File: src/rtl/shift_wb_if.sv
// Handshake bundle between the SRA unit, the shift write-back stage and the register file.
// The master side feeds results in and accepts write-backs.
// The slave side is the write-back stage itself.
interface shift_wb_if #(
  parameter int DATA_W = 16,
  parameter int RD_W   = 4,
  parameter int SH_W   = 4
);
  logic              in_valid;
  logic              in_ready;
  logic [DATA_W-1:0] in_result;
  logic [DATA_W-1:0] in_src;
  logic [SH_W-1:0]   in_shamt;
  logic [RD_W-1:0]   in_rd;
  logic              in_wen;
  logic              wb_valid;
  logic              wb_ready;
  logic [DATA_W-1:0] wb_data;
  logic [RD_W-1:0]   wb_rd;
  logic              wb_wen;

  modport master (
    output in_valid, in_result, in_src, in_shamt, in_rd, in_wen, wb_ready,
    input  in_ready, wb_valid, wb_data, wb_rd, wb_wen
  );

  modport slave (
    input  in_valid, in_result, in_src, in_shamt, in_rd, in_wen, wb_ready,
    output in_ready, wb_valid, wb_data, wb_rd, wb_wen
  );
endinterface

File: src/rtl/shift_wb_stage.sv
// Shift write-back stage.
// A 2-entry FIFO buffers arithmetic-right-shift results ahead of the register file.
// Each entry's zero, negative and carry flags are captured when the entry is enqueued.
// The architectural flags and the retire counter commit when an entry with wen=1 leaves the FIFO.
module shift_wb_stage #(
  parameter int DATA_W = 16,
  parameter int RD_W   = 4,
  parameter int SH_W   = 4
) (
  input  logic        clk,
  input  logic        rst,
  shift_wb_if.slave   bus,
  output logic        flag_z,
  output logic        flag_n,
  output logic        flag_c,
  output logic [15:0] retire_cnt
);

  logic [DATA_W-1:0] mem_result [2];
  logic [RD_W-1:0]   mem_rd     [2];
  logic              mem_wen    [2];
  logic              mem_z      [2];
  logic              mem_n      [2];
  logic              mem_c      [2];

  logic       head;
  logic       tail;
  logic [1:0] count;

  logic            enq;
  logic            deq;
  logic [SH_W-1:0] sh_idx;
  logic            in_z;
  logic            in_n;
  logic            in_c;

  // Handshake status is decoded from the occupancy register only, so there is no input-to-output path.
  assign bus.in_ready = (count != 2'd2);
  assign bus.wb_valid = (count != 2'd0);
  assign bus.wb_data  = mem_result[head];
  assign bus.wb_rd    = mem_rd[head];
  assign bus.wb_wen   = mem_wen[head];

  assign enq = bus.in_valid && bus.in_ready;
  assign deq = bus.wb_valid && bus.wb_ready;

  // The carry is the last bit shifted out, which is src[shamt-1]. A zero shift produces no carry.
  assign sh_idx = bus.in_shamt - SH_W'(1);
  assign in_z   = (bus.in_result == '0);
  assign in_n   = bus.in_result[DATA_W-1];
  assign in_c   = (bus.in_shamt == '0) ? 1'b0 : bus.in_src[sh_idx];

  // Entry payload is written at the tail. It is left unreset because it is ignored while the FIFO is empty.
  always_ff @(posedge clk) begin
    if (enq) begin
      mem_result[tail] <= bus.in_result;
      mem_rd[tail]     <= bus.in_rd;
      mem_wen[tail]    <= bus.in_wen;
      mem_z[tail]      <= in_z;
      mem_n[tail]      <= in_n;
      mem_c[tail]      <= in_c;
    end
  end

  // Pointers, occupancy, architectural flags and the retire counter.
  always_ff @(posedge clk) begin
    if (rst) begin
      head       <= 1'b0;
      tail       <= 1'b0;
      count      <= 2'd0;
      flag_z     <= 1'b0;
      flag_n     <= 1'b0;
      flag_c     <= 1'b0;
      retire_cnt <= 16'd0;
    end else begin
      if (enq) begin
        tail <= ~tail;
      end
      if (deq) begin
        head <= ~head;
        if (mem_wen[head]) begin
          flag_z     <= mem_z[head];
          flag_n     <= mem_n[head];
          flag_c     <= mem_c[head];
          retire_cnt <= retire_cnt + 16'd1;
        end
      end
      case ({enq, deq})
        2'b10:   count <= count + 2'd1;
        2'b01:   count <= count - 2'd1;
        default: count <= count;
      endcase
    end
  end

endmodule

File: src/flat_wrapper.sv
// flat-port wrapper written by rule: the top's interface ports become plain ports
module shift_wb_stage_flat 
#(
  parameter int DATA_W = 16,
  parameter int RD_W   = 4,
  parameter int SH_W   = 4
)
  (clk, rst, flag_z, flag_n, flag_c, retire_cnt, bus_in_valid, bus_in_result, bus_in_src, bus_in_shamt, bus_in_rd, bus_in_wen, bus_wb_ready, bus_in_ready, bus_wb_valid, bus_wb_data, bus_wb_rd, bus_wb_wen);
  shift_wb_if #(.DATA_W(DATA_W), .RD_W(RD_W), .SH_W(SH_W)) bus_i ();
  input  logic clk;
  input  logic rst;
  output logic flag_z;
  output logic flag_n;
  output logic flag_c;
  output logic [15:0] retire_cnt;
  input wire logic [$bits(bus_i.in_valid)-1:0] bus_in_valid;
  input wire logic [$bits(bus_i.in_result)-1:0] bus_in_result;
  input wire logic [$bits(bus_i.in_src)-1:0] bus_in_src;
  input wire logic [$bits(bus_i.in_shamt)-1:0] bus_in_shamt;
  input wire logic [$bits(bus_i.in_rd)-1:0] bus_in_rd;
  input wire logic [$bits(bus_i.in_wen)-1:0] bus_in_wen;
  input wire logic [$bits(bus_i.wb_ready)-1:0] bus_wb_ready;
  output wire logic [$bits(bus_i.in_ready)-1:0] bus_in_ready;
  output wire logic [$bits(bus_i.wb_valid)-1:0] bus_wb_valid;
  output wire logic [$bits(bus_i.wb_data)-1:0] bus_wb_data;
  output wire logic [$bits(bus_i.wb_rd)-1:0] bus_wb_rd;
  output wire logic [$bits(bus_i.wb_wen)-1:0] bus_wb_wen;
  assign bus_i.in_valid = bus_in_valid;
  assign bus_i.in_result = bus_in_result;
  assign bus_i.in_src = bus_in_src;
  assign bus_i.in_shamt = bus_in_shamt;
  assign bus_i.in_rd = bus_in_rd;
  assign bus_i.in_wen = bus_in_wen;
  assign bus_i.wb_ready = bus_wb_ready;
  assign bus_in_ready = bus_i.in_ready;
  assign bus_wb_valid = bus_i.wb_valid;
  assign bus_wb_data = bus_i.wb_data;
  assign bus_wb_rd = bus_i.wb_rd;
  assign bus_wb_wen = bus_i.wb_wen;
  shift_wb_stage #(.DATA_W(DATA_W), .RD_W(RD_W), .SH_W(SH_W)) u_core (.clk(clk), .rst(rst), .bus(bus_i), .flag_z(flag_z), .flag_n(flag_n), .flag_c(flag_c), .retire_cnt(retire_cnt));
endmodule
File: config.mk
export PLATFORM = asap7
export DESIGN_NAME = shift_wb_stage_flat
export DESIGN_NICKNAME = d
export VERILOG_FILES = /design/src/rtl/shift_wb_if.sv /design/src/rtl/shift_wb_stage.sv /design/src/flat_wrapper.sv
export SDC_FILE = /design/constraint.sdc
export NUM_CORES = 1
export LEC_CHECK = 0
export ABC_CLOCK_PERIOD_IN_PS = 330
export BUFFER_PORTS_ARGS = -buffer_cell BUFx3_ASAP7_75t_R
export CAP_MARGIN = 20
export CELL_PAD_IN_SITES_DETAIL_PLACEMENT = 0
export CELL_PAD_IN_SITES_GLOBAL_PLACEMENT = 1
export CORE_ASPECT_RATIO = 1.75
export CORE_MARGIN = 1
export CORE_UTILIZATION = 46
export CORNER = BC
export DETAILED_ROUTE_END_ITERATION = 10
export HOLD_SLACK_MARGIN = 5.0
export PLACE_DENSITY_LB_ADDON = 0.1
export SYNTH_ARGS = -nofsm -noshare
export SYNTH_HDL_FRONTEND = slang
export SYNTH_SLANG_ARGS = --single-unit
File: constraint.sdc
# times in ps, capacitances in fF
create_clock -name clk -period 330 [get_ports clk]
set_input_delay 33 -clock clk [delete_from_list [all_inputs] [get_ports clk]]
set_output_delay 33 -clock clk [all_outputs]
set_load 2 [all_outputs]
File: asap7_excerpts/config.mk
# Excerpt of asap7/config.mk
# The design's config.mk overrides what is set with ?=.
export DONT_USE_CELLS          = *x1p*_ASAP7* *xp*_ASAP7*
export DONT_USE_CELLS          += SDF* ICG*
export PLACE_DENSITY ?= 0.60
export MIN_ROUTING_LAYER       ?= M2
export MIN_CLK_ROUTING_LAYER   ?= M4
export MAX_ROUTING_LAYER       ?= M7
File: asap7_excerpts/tech.lef
# Excerpt of asap7/lef/asap7_tech_1x_201209.lef
LAYER M1
  TYPE ROUTING ;
  DIRECTION VERTICAL ;
  PITCH 0.036 ;
  WIDTH 0.018 ;
END M1
LAYER M2
  TYPE ROUTING ;
  DIRECTION HORIZONTAL ;
  WIDTH 0.018 ;
  PITCH 0.045 0.036 ;
END M2
LAYER M3
  TYPE ROUTING ;
  DIRECTION VERTICAL ;
  PITCH 0.036 ;
  WIDTH 0.018 ;
END M3
LAYER M4
  TYPE ROUTING ;
  DIRECTION HORIZONTAL ;
  PITCH 0.048 ;
  WIDTH 0.024 ;
END M4
LAYER M5
  TYPE ROUTING ;
  DIRECTION VERTICAL ;
  PITCH 0.048 ;
  WIDTH 0.024 ;
END M5
LAYER M6
  TYPE ROUTING ;
  DIRECTION HORIZONTAL ;
  PITCH 0.064 ;
  WIDTH 0.032 ;
END M6
LAYER M7
  TYPE ROUTING ;
  DIRECTION VERTICAL ;
  PITCH 0.064 ;
  WIDTH 0.032 ;
  TYPE ROUTING ;
  DIRECTION VERTICAL ;
END M7
# Excerpt of asap7/lef/asap7sc7p5t_28_R_1x_220121a.lef
SITE asap7sc7p5t
  CLASS CORE ;
  SIZE 0.054 BY 0.270 ;
END asap7sc7p5t
File: asap7_excerpts/setRC.tcl
# Excerpt of asap7/setRC.tcl
# Resistance in kohm and capacitance in fF, per um of wire. Final timing uses extracted values instead.
set_layer_rc -layer M2 -resistance 4.62311E-02 -capacitance 1.84542E-01
set_layer_rc -layer M3 -resistance 3.63251E-02 -capacitance 1.53955E-01
set_layer_rc -layer M4 -resistance 2.03083E-02 -capacitance 1.89434E-01
set_layer_rc -layer M5 -resistance 1.93005E-02 -capacitance 1.71593E-01
set_layer_rc -layer M6 -resistance 1.18619E-02 -capacitance 1.76146E-01
set_layer_rc -layer M7 -resistance 1.25311E-02 -capacitance 1.47030E-01
set_wire_rc -signal -resistance 3.23151E-02 -capacitance 1.73323E-01
set_wire_rc -clock -resistance 5.13971E-02 -capacitance 1.44549E-01
File: asap7_excerpts/cells.lib
/* Excerpt of the cell library that the flow read, with its values unchanged. It holds, for a
   selection of cell families, the type with the most instances after synthesis (run 1). It also
   covers part of the worst setup path after layout (run 1). Some of that path's arcs have their
   delay table, with only the index points near the path's slews and loads. Further tables are
   examples, with their first few index points only. Units and nominal conditions, the same in each
   file, are given once. Everything else is left out. */
/* asap7/lib/NLDM/asap7sc7p5t_AO_RVT_FF_nldm_211120.lib.gz */
library (asap7sc7p5t_AO_RVT_FF_nldm_211120) {
  delay_model : table_lookup;
  capacitive_load_unit (1,ff);
  leakage_power_unit : "1pW";
  time_unit : "1ps";
  voltage_unit : "1V";
  nom_temperature : 0;
  nom_voltage : 0.77;
  operating_conditions (PVT_0P77V_0C) {
    process : 1;
    temperature : 0;
    voltage : 0.77;
  }
  lu_table_template (delay_template_7x7_x1) {
    variable_1 : input_net_transition;
    variable_2 : total_output_net_capacitance;
  }
  power_lut_template (power_template_7x7_x1) {
    variable_1 : input_transition_time;
    variable_2 : total_output_net_capacitance;
  }
  cell (AO21x1_ASAP7_75t_R) {
    area : 0.08748;
    leakage_power () {
      value : 82.0151;
    }
    pin (Y) {
      direction : output;
      function : "(A1 * A2) + (B)";
      internal_power () {
        related_pin : "B";
        when : "(!A1 * !A2)";
        rise_power (power_template_7x7_x1) {
          index_1 ("5, 10, 20");
          index_2 ("0.72, 1.44, 2.88");
          values ( \
            "0.124563, 0.130423, 0.135505", \
            "0.118582, 0.123404, 0.128664", \
            "0.11508, 0.119451, 0.125006" \
          );
        }
      }
    }
    pin (A1) {
      direction : input;
      capacitance : 0.620008;
    }
    pin (A2) {
      direction : input;
      capacitance : 0.634173;
    }
    pin (B) {
      direction : input;
      capacitance : 0.634463;
    }
  }
  cell (AOI21x1_ASAP7_75t_R) {
    area : 0.11664;
    pin (Y) {
      direction : output;
      function : "(!A1 * !B) + (!A2 * !B)";
      timing () {
        related_pin : "A2";
        timing_sense : negative_unate;
        timing_type : combinational;
        cell_rise (delay_template_7x7_x1) {
          index_1 ("40, 80, 160");
          index_2 ("1.44, 2.88, 5.76");
          values ( \
            "15.8286, 20.4805, 28.7235", \
            "20.3459, 26.1667, 36.0269", \
            "27.1395, 34.3163, 46.5634" \
          );
        }
      }
    }
    pin (A1) {
      direction : input;
      capacitance : 1.23979;
    }
    pin (A2) {
      direction : input;
      capacitance : 1.08977;
    }
    pin (B) {
      direction : input;
      capacitance : 1.24162;
    }
  }
}
/* asap7/lib/NLDM/asap7sc7p5t_INVBUF_RVT_FF_nldm_220122.lib.gz */
library (asap7sc7p5t_INVBUF_RVT_FF_nldm_211120) {
  lu_table_template (delay_template_7x7_x1) {
    variable_1 : input_net_transition;
    variable_2 : total_output_net_capacitance;
  }
  cell (BUFx3_ASAP7_75t_R) {
    area : 0.08748;
    pin (Y) {
      direction : output;
      function : "A";
      timing () {
        related_pin : "A";
        timing_sense : positive_unate;
        timing_type : combinational;
        cell_rise (delay_template_7x7_x1) {
          index_1 ("10, 20, 40, 80");
          index_2 ("1.44, 2.88, 5.76, 11.52, 23.04");
          values ( \
            "13.1278, 14.7776, 17.6644, 22.9715, 33.2555", \
            "15.8255, 17.495, 20.3944, 25.6585, 35.9459", \
            "19.397, 21.1285, 24.0605, 29.4169, 39.6587", \
            "24.01, 25.8579, 28.8689, 34.2457, 44.549" \
          );
        }
        cell_fall (delay_template_7x7_x1) {
          index_1 ("10, 20, 40");
          index_2 ("11.52, 23.04, 46.08");
          values ( \
            "22.91, 31.9999, 49.9048", \
            "26.0084, 35.091, 52.977", \
            "30.9357, 40.0614, 57.9568" \
          );
        }
      }
    }
    pin (A) {
      direction : input;
      capacitance : 0.693513;
    }
  }
  cell (INVx1_ASAP7_75t_R) {
    area : 0.04374;
    leakage_power () {
      value : 32.6162;
    }
    pin (Y) {
      direction : output;
      function : "!A";
      timing () {
        related_pin : "A";
        timing_sense : negative_unate;
        timing_type : combinational;
        cell_fall (delay_template_7x7_x1) {
          index_1 ("40, 80");
          index_2 ("0.72, 1.44");
          values ( \
            "9.35102, 13.0167", \
            "11.6061, 16.525" \
          );
        }
      }
    }
    pin (A) {
      direction : input;
      capacitance : 0.683716;
    }
  }
}
/* asap7/lib/NLDM/asap7sc7p5t_SIMPLE_RVT_FF_nldm_211120.lib.gz */
library (asap7sc7p5t_SIMPLE_RVT_FF_nldm_250407) {
  cell (AND2x2_ASAP7_75t_R) {
    area : 0.08748;
    cell_leakage_power : 91.3895;
    leakage_power () {
      value : 91.3895;
    }
    pin (Y) {
      direction : output;
      function : "(A * B)";
    }
    pin (A) {
      direction : input;
      capacitance : 0.565527;
    }
    pin (B) {
      direction : input;
      capacitance : 0.577011;
    }
  }
  cell (NOR2x1_ASAP7_75t_R) {
    area : 0.08748;
    cell_leakage_power : 45.8729;
    leakage_power () {
      value : 45.8729;
    }
    pin (Y) {
      direction : output;
      function : "(!A * !B)";
    }
    pin (A) {
      direction : input;
      capacitance : 1.08944;
    }
    pin (B) {
      direction : input;
      capacitance : 1.10419;
    }
  }
}
/* asap7/lib/NLDM/asap7sc7p5t_SEQ_RVT_FF_nldm_220123.lib */
library (asap7sc7p5t_SEQ_RVT_FF_nldm_220123) {
  lu_table_template (delay_template_7x7) {
    variable_1 : input_net_transition;
    variable_2 : total_output_net_capacitance;
  }
  power_lut_template (passive_power_template_7x1) {
    variable_1 : input_transition_time;
  }
  cell (DFFHQNx1_ASAP7_75t_R) {
    area : 0.2916;
    leakage_power () {
      value : 150.698;
    }
    pin (QN) {
      direction : output;
      function : "IQN";
      timing () {
        related_pin : "CLK";
        timing_sense : non_unate;
        timing_type : rising_edge;
        cell_rise (delay_template_7x7) {
          index_1 ("10, 20");
          index_2 ("0.72, 1.44, 2.88");
          values ( \
            "35.3278, 38.6193, 44.0722", \
            "37.8917, 41.225, 46.6707" \
          );
        }
      }
    }
    pin (CLK) {
      direction : input;
      capacitance : 0.52201;
      internal_power () {
        when : "(!D * !QN)";
        fall_power (passive_power_template_7x1) {
          index_1 ("5, 10");
          values ( \
            "0.729938, 0.724046" \
          );
        }
      }
    }
    pin (D) {
      direction : input;
      capacitance : 0.62135;
    }
    ff (IQN,IQNN) {
      clocked_on : "CLK";
      next_state : "!D";
    }
  }
}
Use of the excerpt's cells after synthesis (run 1)
cells by type
  cell type                      count  total area (sq um)
  DFFHQNx1                       70     20.412
  AO21x1                         54     4.724
  NOR2x1                         53     4.636
  AND2x2                         34     2.974
  INVx1                          34     1.487
  AOI21x1                        22     2.566
  BUFx3                          5      0.437
  types not in the excerpt (27)  101    11.022
  total                          373    48.260

Slew, load and delay along the final worst setup path (run 1)
With extracted wires. A load is pins plus wire; the timer also models wire resistance, so a delay can differ from the table's value at that load.

start of the path
  path kind = reg-to-output
  clock arrival at the launching flip-flop = 45.0 ps

arcs
  cell type  pins       transitions   input wire delay (ps)  input slew (ps)  load (fF)  arc delay (ps)
  DFFHQNx1   CLK to QN  rise to rise  0.0                    14.6             0.70       36.4
  BUFx3      A to Y     rise to rise  0.0                    12.2             18.36      26.2
  INVx1      A to Y     rise to fall  6.3                    47.3             1.42       13.5
  BUFx3      A to Y     fall to fall  0.1                    17.2             25.72      34.5
  AOI21x1    A2 to Y    fall to rise  2.5                    50.0             1.47       17.0
  BUFx3      A to Y     rise to rise  0.3                    20.3             2.16       16.6

end of the path
  data arrival time = 198.7 ps
  data required time = 297.0 ps
  slack = 98.3 ps

==> metrics.log, run 1 <==
[metrics] time the worst path needs with I/O delays and setup: around 230 ps
[metrics] Primary FF master, synth: DFFHQNx1_ASAP7_75t_R
[metrics] leak pwr: 36.3 nW
[metrics] power density cells: approximately 14000 nW/um^2
[metrics] CTS H-tree depth: 3
[metrics] clock tree from TritonCTS: done
[metrics] clock buffers created by TritonCTS: 9
[metrics] buffer cell driving the clock tree root: BUFx4_ASAP7_75t_R
[metrics] share of the clock period used by the worst path after layout: a little over two thirds
[metrics] detailed-route vias per instance: 5.90
[metrics] Largest stage delay, worst path: between 30 and 40 ps
[metrics] post-synthesis area per instance: ~0.13 um^2
[metrics] RSZ-0062 raised after global routing: no
[metrics] kind of end point of the critical path: output pin
[metrics] half-perimeter wire length of the detailed placement result: 660 um
[metrics] clock input transition at the sequential cells of the worst setup and hold paths: 15 ps
[metrics] starting utilization of the core area: between 40% and 50%
[metrics] number of instances in the synthesized netlist: 373
[metrics] signal arrival time at the worst endpoint: 199 ps
[metrics] leading post-synthesis cells by cell area: DFFHQNx1_ASAP7_75t_R (42%), AO21x1_ASAP7_75t_R (9.8%), NOR2x1_ASAP7_75t_R (9.6%)
[metrics] detailed-routing iteration count for the pre-antenna-repair pass: 3
[metrics] post-route setup TNS: 0 ps
[metrics] amount of wire on M4 after detailed routing: 65 um
[metrics] count of antenna-violating nets left after detailed routing: 0
[metrics] worst clock skew: 2.92 ps
[metrics] DRC errors left: 0
[metrics] slew at the pin closest to its max-slew limit: 85.5 ps
[metrics] pin count of the biggest net entering global routing: 31
[metrics] Die Area: around 150 um^2
[metrics] maxcap violations: 0
[metrics] total number of yosys warnings: 1
[metrics] class of the most critical hold timing path: input pin to flip-flop
[metrics] maximum VDD drop: between 3000 and 4000 uV
[metrics] cell mode on critical path: BUFx3_ASAP7_75t_R
[metrics] slew margin rel.: 73.3%
[metrics] synthesis-to-layout area growth: 24.8%
[metrics] final slew viol count: 0
[metrics] cell types with the highest counts after synthesis: DFFHQNx1_ASAP7_75t_R (70), AO21x1_ASAP7_75t_R (54), NOR2x1_ASAP7_75t_R (53)
[metrics] worst-skew pair later-pin latency: ~46 ps
[metrics] total wire length: 892 um
[metrics] worst setup slack before clock tree synthesis: around 100 ps
[metrics] vias in the first global route: 3434
[metrics] Synth area leader: DFFHQNx1_ASAP7_75t_R
[metrics] part of the Yosys area used for sequential elements: 42.3%
[metrics] via count of the routed design: 3388
[metrics] number of antenna repair diodes: 0
[metrics] library cell with the highest instance count after synthesis: DFFHQNx1_ASAP7_75t_R
[metrics] die height: 15.5 um
[metrics] Placement Rows: 49
[metrics] post-synth top area share: 42.3%
[metrics] residual overflow from global routing: 0
[metrics] slowest library cell on the worst path: DFFHQNx1_ASAP7_75t_R
[metrics] Max Fanout on Critical Path: 23
[metrics] Final Wtd Congestion: 0.547
[metrics] Crit Path Class: flip-flop to output pin
[metrics] number of setup violations in the final report: 0
[metrics] core box area: 101 um^2
[metrics] sink count of the clock tree: 70
[metrics] share of layout cells above drive strength 1: 39.5%
[metrics] number of flip-flops and latches in the synthesized netlist: 70
[metrics] Horiz. Die Dim: 9.74 um
[metrics] post-route setup slack: 98.3 ps
[metrics] Filler cells: 594
[metrics] Max Clk Rate: 4320 MHz
[metrics] routed length on M2: 331 um
[metrics] global routing usage summed across all routing layers: roughly 7.5%
[metrics] Final Hold Violating Endpoints: 0
[metrics] Iter 0 DRT Violations: 37
[metrics] I/O pin count: 87
[metrics] required time of the critical path: 297 ps
[metrics] routed length per placed instance: 1.55 um
[metrics] wire length of the first global-routing pass: 1490 um
[metrics] Async SR Flop Fraction: 0%
[metrics] WL M3: 440 um
[metrics] worst-path cell chain: BUFx3 > INVx1 > BUFx3 > AOI21x1 > BUFx3
[metrics] CP Launch Type: flip-flop
[metrics] Total Power: 0.872 mW
[metrics] total of buffers placed on input and output ports: between 80 and 90
[metrics] number of nets produced by synthesis: approximately 420
[metrics] maximum clock insertion buffer count: 2
[metrics] run status: complete, no violations
[metrics] number of distinct library cells after synthesis: 34
[metrics] final net count: between 500 and 600
[metrics] post-synthesis cell area: 48.3 um^2
## cell families (layout without fill, tap and decap cells)
group / after synthesis / after routing / synth area share, %
simple gates: 139 / 139 / 26.8
compound gates: 102 / 102 / 22.5
flops: 70 / 70 / 42.3
buf+inv: 58 / 161 / 7.07
xor+xnor: 4 / 4 / 1.33
## per-layer routing
metal	part of all wire, %	GRT usage (%)	vias to the layer above
M1	-	-	1444
M2	37	14.3	1729
M3	49	15.4	164
M4	7.3	3.16	51
M5	6.1	3.75	0
M6	0	0	0
M7	0	0	-
## final timing paths
kind	from	endpoint	slack [ps]	cells after the start
worst max-delay path	flip-flop	bus_wb_data[14]	98	5
worst min-delay path	bus_in_valid	u_core.tail	9	3
worst max register to register	flip-flop	u_core.retire_cnt[12]	110	6
worst min register to register	u_core.retire_cnt[5]	u_core.retire_cnt[5]	44	1
## cell usage in the layout (no fill, tap or decap), types with 4 or more instances in the layout
cell,instances
OR4x1_ASAP7_75t_R,8
OAI21x1_ASAP7_75t_R,6
BUFx3_ASAP7_75t_R,91
OR3x1_ASAP7_75t_R,4
NOR2x1_ASAP7_75t_R,53
INVx1_ASAP7_75t_R,34
AND3x1_ASAP7_75t_R,11
OA211x2_ASAP7_75t_R,6
AND2x2_ASAP7_75t_R,34
DFFHQNx1_ASAP7_75t_R,70
AOI21x1_ASAP7_75t_R,22
BUFx4_ASAP7_75t_R,9
OR5x1_ASAP7_75t_R,5
BUFx2_ASAP7_75t_R,23
NAND2x1_ASAP7_75t_R,9
OA21x2_ASAP7_75t_R,5
AO21x1_ASAP7_75t_R,54
## registers in the layout, summed over array words and instances, names as in the netlist, named ones only
register	flops
u_core.mem_z	2
u_core.flag_z	1
u_core.mem_rd	8
u_core.retire_cnt	16
u_core.tail	1
u_core.mem_result	30
u_core.mem_wen	2
u_core.flag_n	1
u_core.count	2
u_core.flag_c	1
u_core.mem_n	2
u_core.head	1
u_core.mem_c	2
## power breakdown
part	leakage, nW	switching [mW]	total (mW)	internal (mW)
Sequential	11.1	0.0397	0.432	0.392
Combinational	24.1	0.103	0.237	0.134
Clock	1.09	0.105	0.203	0.0980
Total	36.3	0.248	0.872	0.624
## stage by stage
| stage | util, % | cell area, um^2 | cells | hold slack (ps) |
|---|---|---|---|---|
| after floorplan | - | 48.3 | 373 | 36.6 |
| after global placement | 56.4 | 57.2 | 539 | 43.1 |
| after detailed placement | 56.4 | 57.2 | 539 | 42.9 |
| after CTS | 59.4 | 60.2 | 574 | 7.79 |
| after global routing | 59.4 | 60.2 | 574 | 7.18 |
| final | 59.4 | 60.2 | 574 | 9.29 |
## area by class of cell
type	count	area (um^2)	share of cell area, %
Clock buffer	12	1.34	2.23
Clock inverter	1	0.0729	0.121
Inverter	35	1.55	2.57
Multi-Input combinational cell	245	24.4	40.6
Sequential cell	70	20.4	33.9
Tap cell	98	2.86	4.74
Timing Repair Buffer	113	9.56	15.9
## critical path, delay by kind of cell (launching register included)
kind | cells | cell delay, ps
buffers and inverters | 4 | 91
flip-flops | 1 | 36
AO/OA/AOI/OAI | 1 | 17
## timing repair
action                                 in CTS  in global routing
setup buffers                               0                  0
endpoints found under the hold margin      46                  0
resized for setup                           0                  0
hold buffers                               22                  0
Power figures use the tool's default switching activity.
==> run 2: changes to the inputs <==
Settings changed: ABC_CLOCK_PERIOD_IN_PS 330 to 210, CORE_UTILIZATION 46 to 38.
Clock period 330 ps to 210 ps, I/O delays scaled along.
==> run 2 against run 1 <==
Compared with the run above: routed wire length grew 8.0%; total power grew 65%; hold slack lost 0.35 ps; cell area grew 5.9%; clock skew grew 0.22 ps; setup slack lost 88 ps; sequential share of layout area shrank 1.9 points; combinational power grew 64%; critical path type unchanged; non-clock buffer count grew 36; critical endpoint is now bus_wb_data[12].
==> metrics.log, run 2 (same netlist as run 1, synthesis figures left out) <==
[metrics] run status: complete, no violations
[metrics] clock buffers created by TritonCTS: 9
[metrics] detailed-route vias per instance: 5.61
[metrics] sink count of the clock tree: 70
[metrics] CTS H-tree depth: 3
[metrics] commonest non-fill, non-tap cell in the layout: BUFx3_ASAP7_75t_R
[metrics] vias in the first global route: 3712
[metrics] Filler cells: a little under 700
[metrics] kind of end point of the critical path: output pin
[metrics] reported net switching power: roughly 0.4 mW
[metrics] starting utilization of the core area: 39.0%
[metrics] half-perimeter wire length of the detailed placement result: 722 um
[metrics] routed length on M2: 348 um
[metrics] share of the clock period used by the worst path after layout: 95.3%
[metrics] via count of the routed design: 3492
[metrics] detailed-routing iteration count for the pre-antenna-repair pass: 3
[metrics] final slew viol count: 0
[metrics] area used by sequential logic in the layout: 20.4 um^2
[metrics] hold_ws: 8.93 ps
[metrics] max FFs per register: 30
[metrics] global routing usage summed across all routing layers: 7.00%
[metrics] core box area: approximately 120 um^2
[metrics] maxcap violations: 0
[metrics] Max Clk Rate: 5000 MHz
[metrics] total wire length: between 900 and 1000 um
[metrics] Horiz. Die Dim: roughly 11 um
[metrics] I/O pin count: 87
[metrics] Die Area: approximately 180 um^2
[metrics] multi-input gate area in the final layout: 24.4 um^2
[metrics] CP Launch Type: flip-flop
[metrics] maximum VDD drop: approximately 5000 uV
[metrics] post-route setup TNS: 0 ps
[metrics] Placement Rows: 54
[metrics] time the worst path needs with I/O delays and setup: roughly 200 ps
[metrics] Final Wtd Congestion: 0.504
[metrics] worst setup slack before clock tree synthesis: approximately 19 ps
[metrics] buffer cell driving the clock tree root: BUFx4_ASAP7_75t_R
[metrics] count of antenna-violating nets left after detailed routing: 0
[metrics] DRC errors left: 0
[metrics] leak pwr: 39.3 nW
[metrics] pin count of the biggest net entering global routing: 35
[metrics] power density cells: roughly 23000 nW/um^2
[metrics] slew at the pin closest to its max-slew limit: 88.7 ps
[metrics] maximum clock insertion buffer count: 2
[metrics] amount of wire on M4 after detailed routing: 72 um
[metrics] worst clock skew: 3.15 ps
[metrics] number of buffers inserted by post-CTS setup repair: 0
[metrics] Max Fanout on Critical Path: 19
[metrics] die height: 16.9 um
[metrics] Total Power: approximately 1.4 mW
[metrics] clock input transition at the sequential cells of the worst setup and hold paths: between 15 and 20 ps
[metrics] internal cell power: roughly 1.0 mW
[metrics] number of setup violations in the final report: 0
[metrics] RSZ-0062 raised after global routing: no
[metrics] top library cells by usage in the layout, fill and taps aside: BUFx3_ASAP7_75t_R (100), DFFHQNx1_ASAP7_75t_R (70), AO21x1_ASAP7_75t_R (54), NOR2x1_ASAP7_75t_R (53), BUFx2_ASAP7_75t_R (47)
[metrics] WL M3: 495 um
[metrics] worst-skew pair later-pin latency: 47 ps
[metrics] Final Hold Violating Endpoints: 0
[metrics] share of layout cells above drive strength 1: 44.0%
[metrics] Post-Route Utilization: between 50% and 60%
[metrics] number of antenna repair diodes: 0
[metrics] portion of total power attributed to the clock network: 25.9%
[metrics] biggest registers after layout: u_core.mem_result: 30 flops, u_core.retire_cnt: 16 flops, u_core.mem_rd: 8 flops
[metrics] combinational cell fraction of total power: a little over a quarter
[metrics] required time of the critical path: 189 ps
[metrics] residual overflow from global routing: 0
[metrics] Reg with most FFs: u_core.mem_result
[metrics] slew margin rel.: between 70 and 80%
[metrics] Crit Path Class: flip-flop to output pin
[metrics] class of the most critical hold timing path: input pin to flip-flop
[metrics] synthesis-to-layout area growth: 32.1%
[metrics] routed length per placed instance: 1.55 um
[metrics] post-route setup slack: 9.86 ps
[metrics] Iter 0 DRT Violations: 46
[metrics] wire length of the first global-routing pass: 1610 um
[metrics] total of buffers placed on input and output ports: 85
[metrics] signal arrival time at the worst endpoint: 179 ps
[metrics] clock tree from TritonCTS: done
[metrics] Sequential Power Share: between 40% and 50%
[metrics] Sw Ratio: about 28%
[metrics] final net count: approximately 560
run 2: cell type report:
cell class	count	area share [%]
tap	108	4.94
inverter	35	2.42
clock buffer	13	2.54
timing repair buffer	149	19.5
clock inverter	2	0.229
multi-input combinational	245	38.3
sequential	70	32.0
run 2: stage by stage:
step,std cells,area [um^2]
2_1_floorplan,373,48.3
3_3_place_gp,560,58.6
3_5_place_dp,560,58.6
4_1_cts,621,63.7
5_1_grt,622,63.8
6_report,622,63.8
run 2: power groups by stage:
stage               Combinational, mW  Clock, mW  Sequential [mW]
detailed placement              0.371          0            0.695
global placement                0.370          0            0.694
CTS                             0.392      0.379            0.678
global route                    0.407      0.395            0.682
finish                          0.388      0.371            0.678
floorplan                       0.270          0            0.690
run 2: critical path, cell delays in order (launching register included):
cell	delay (ps)
DFFHQNx1_ASAP7_75t_R	46
INVx1_ASAP7_75t_R	11
BUFx3_ASAP7_75t_R	28
AOI21x1_ASAP7_75t_R	18
BUFx3_ASAP7_75t_R	17
run 2: routing by layer:
| metal | vias to the layer above | GRT usage, % | part of all wire, % |
|---|---|---|---|
| M1 | 1518 | - | - |
| M2 | 1791 | 12.9 | 36 |
| M3 | 133 | 15.4 | 51 |
| M4 | 50 | 2.74 | 7.5 |
| M5 | 0 | 2.93 | 4.8 |
| M6 | 0 | 0 | 0 |
| M7 | - | 0 | 0 |
run 2: timing repair:
action,in CTS,in global routing
hold buffers,46,1
resized for setup,0,0
endpoints found under the hold margin,50,1
run 2: final timing paths:
check                       startpoint              endpoint  slack (ps)  cells past startpoint
setup reg to reg       u_core.count[1]           u_core.tail          18                      7
setup / recovery             flip-flop       bus_wb_data[12]          10                      4
hold reg to reg   u_core.retire_cnt[5]  u_core.retire_cnt[5]          44                      1
hold / removal            bus_in_valid           u_core.tail           9                      4
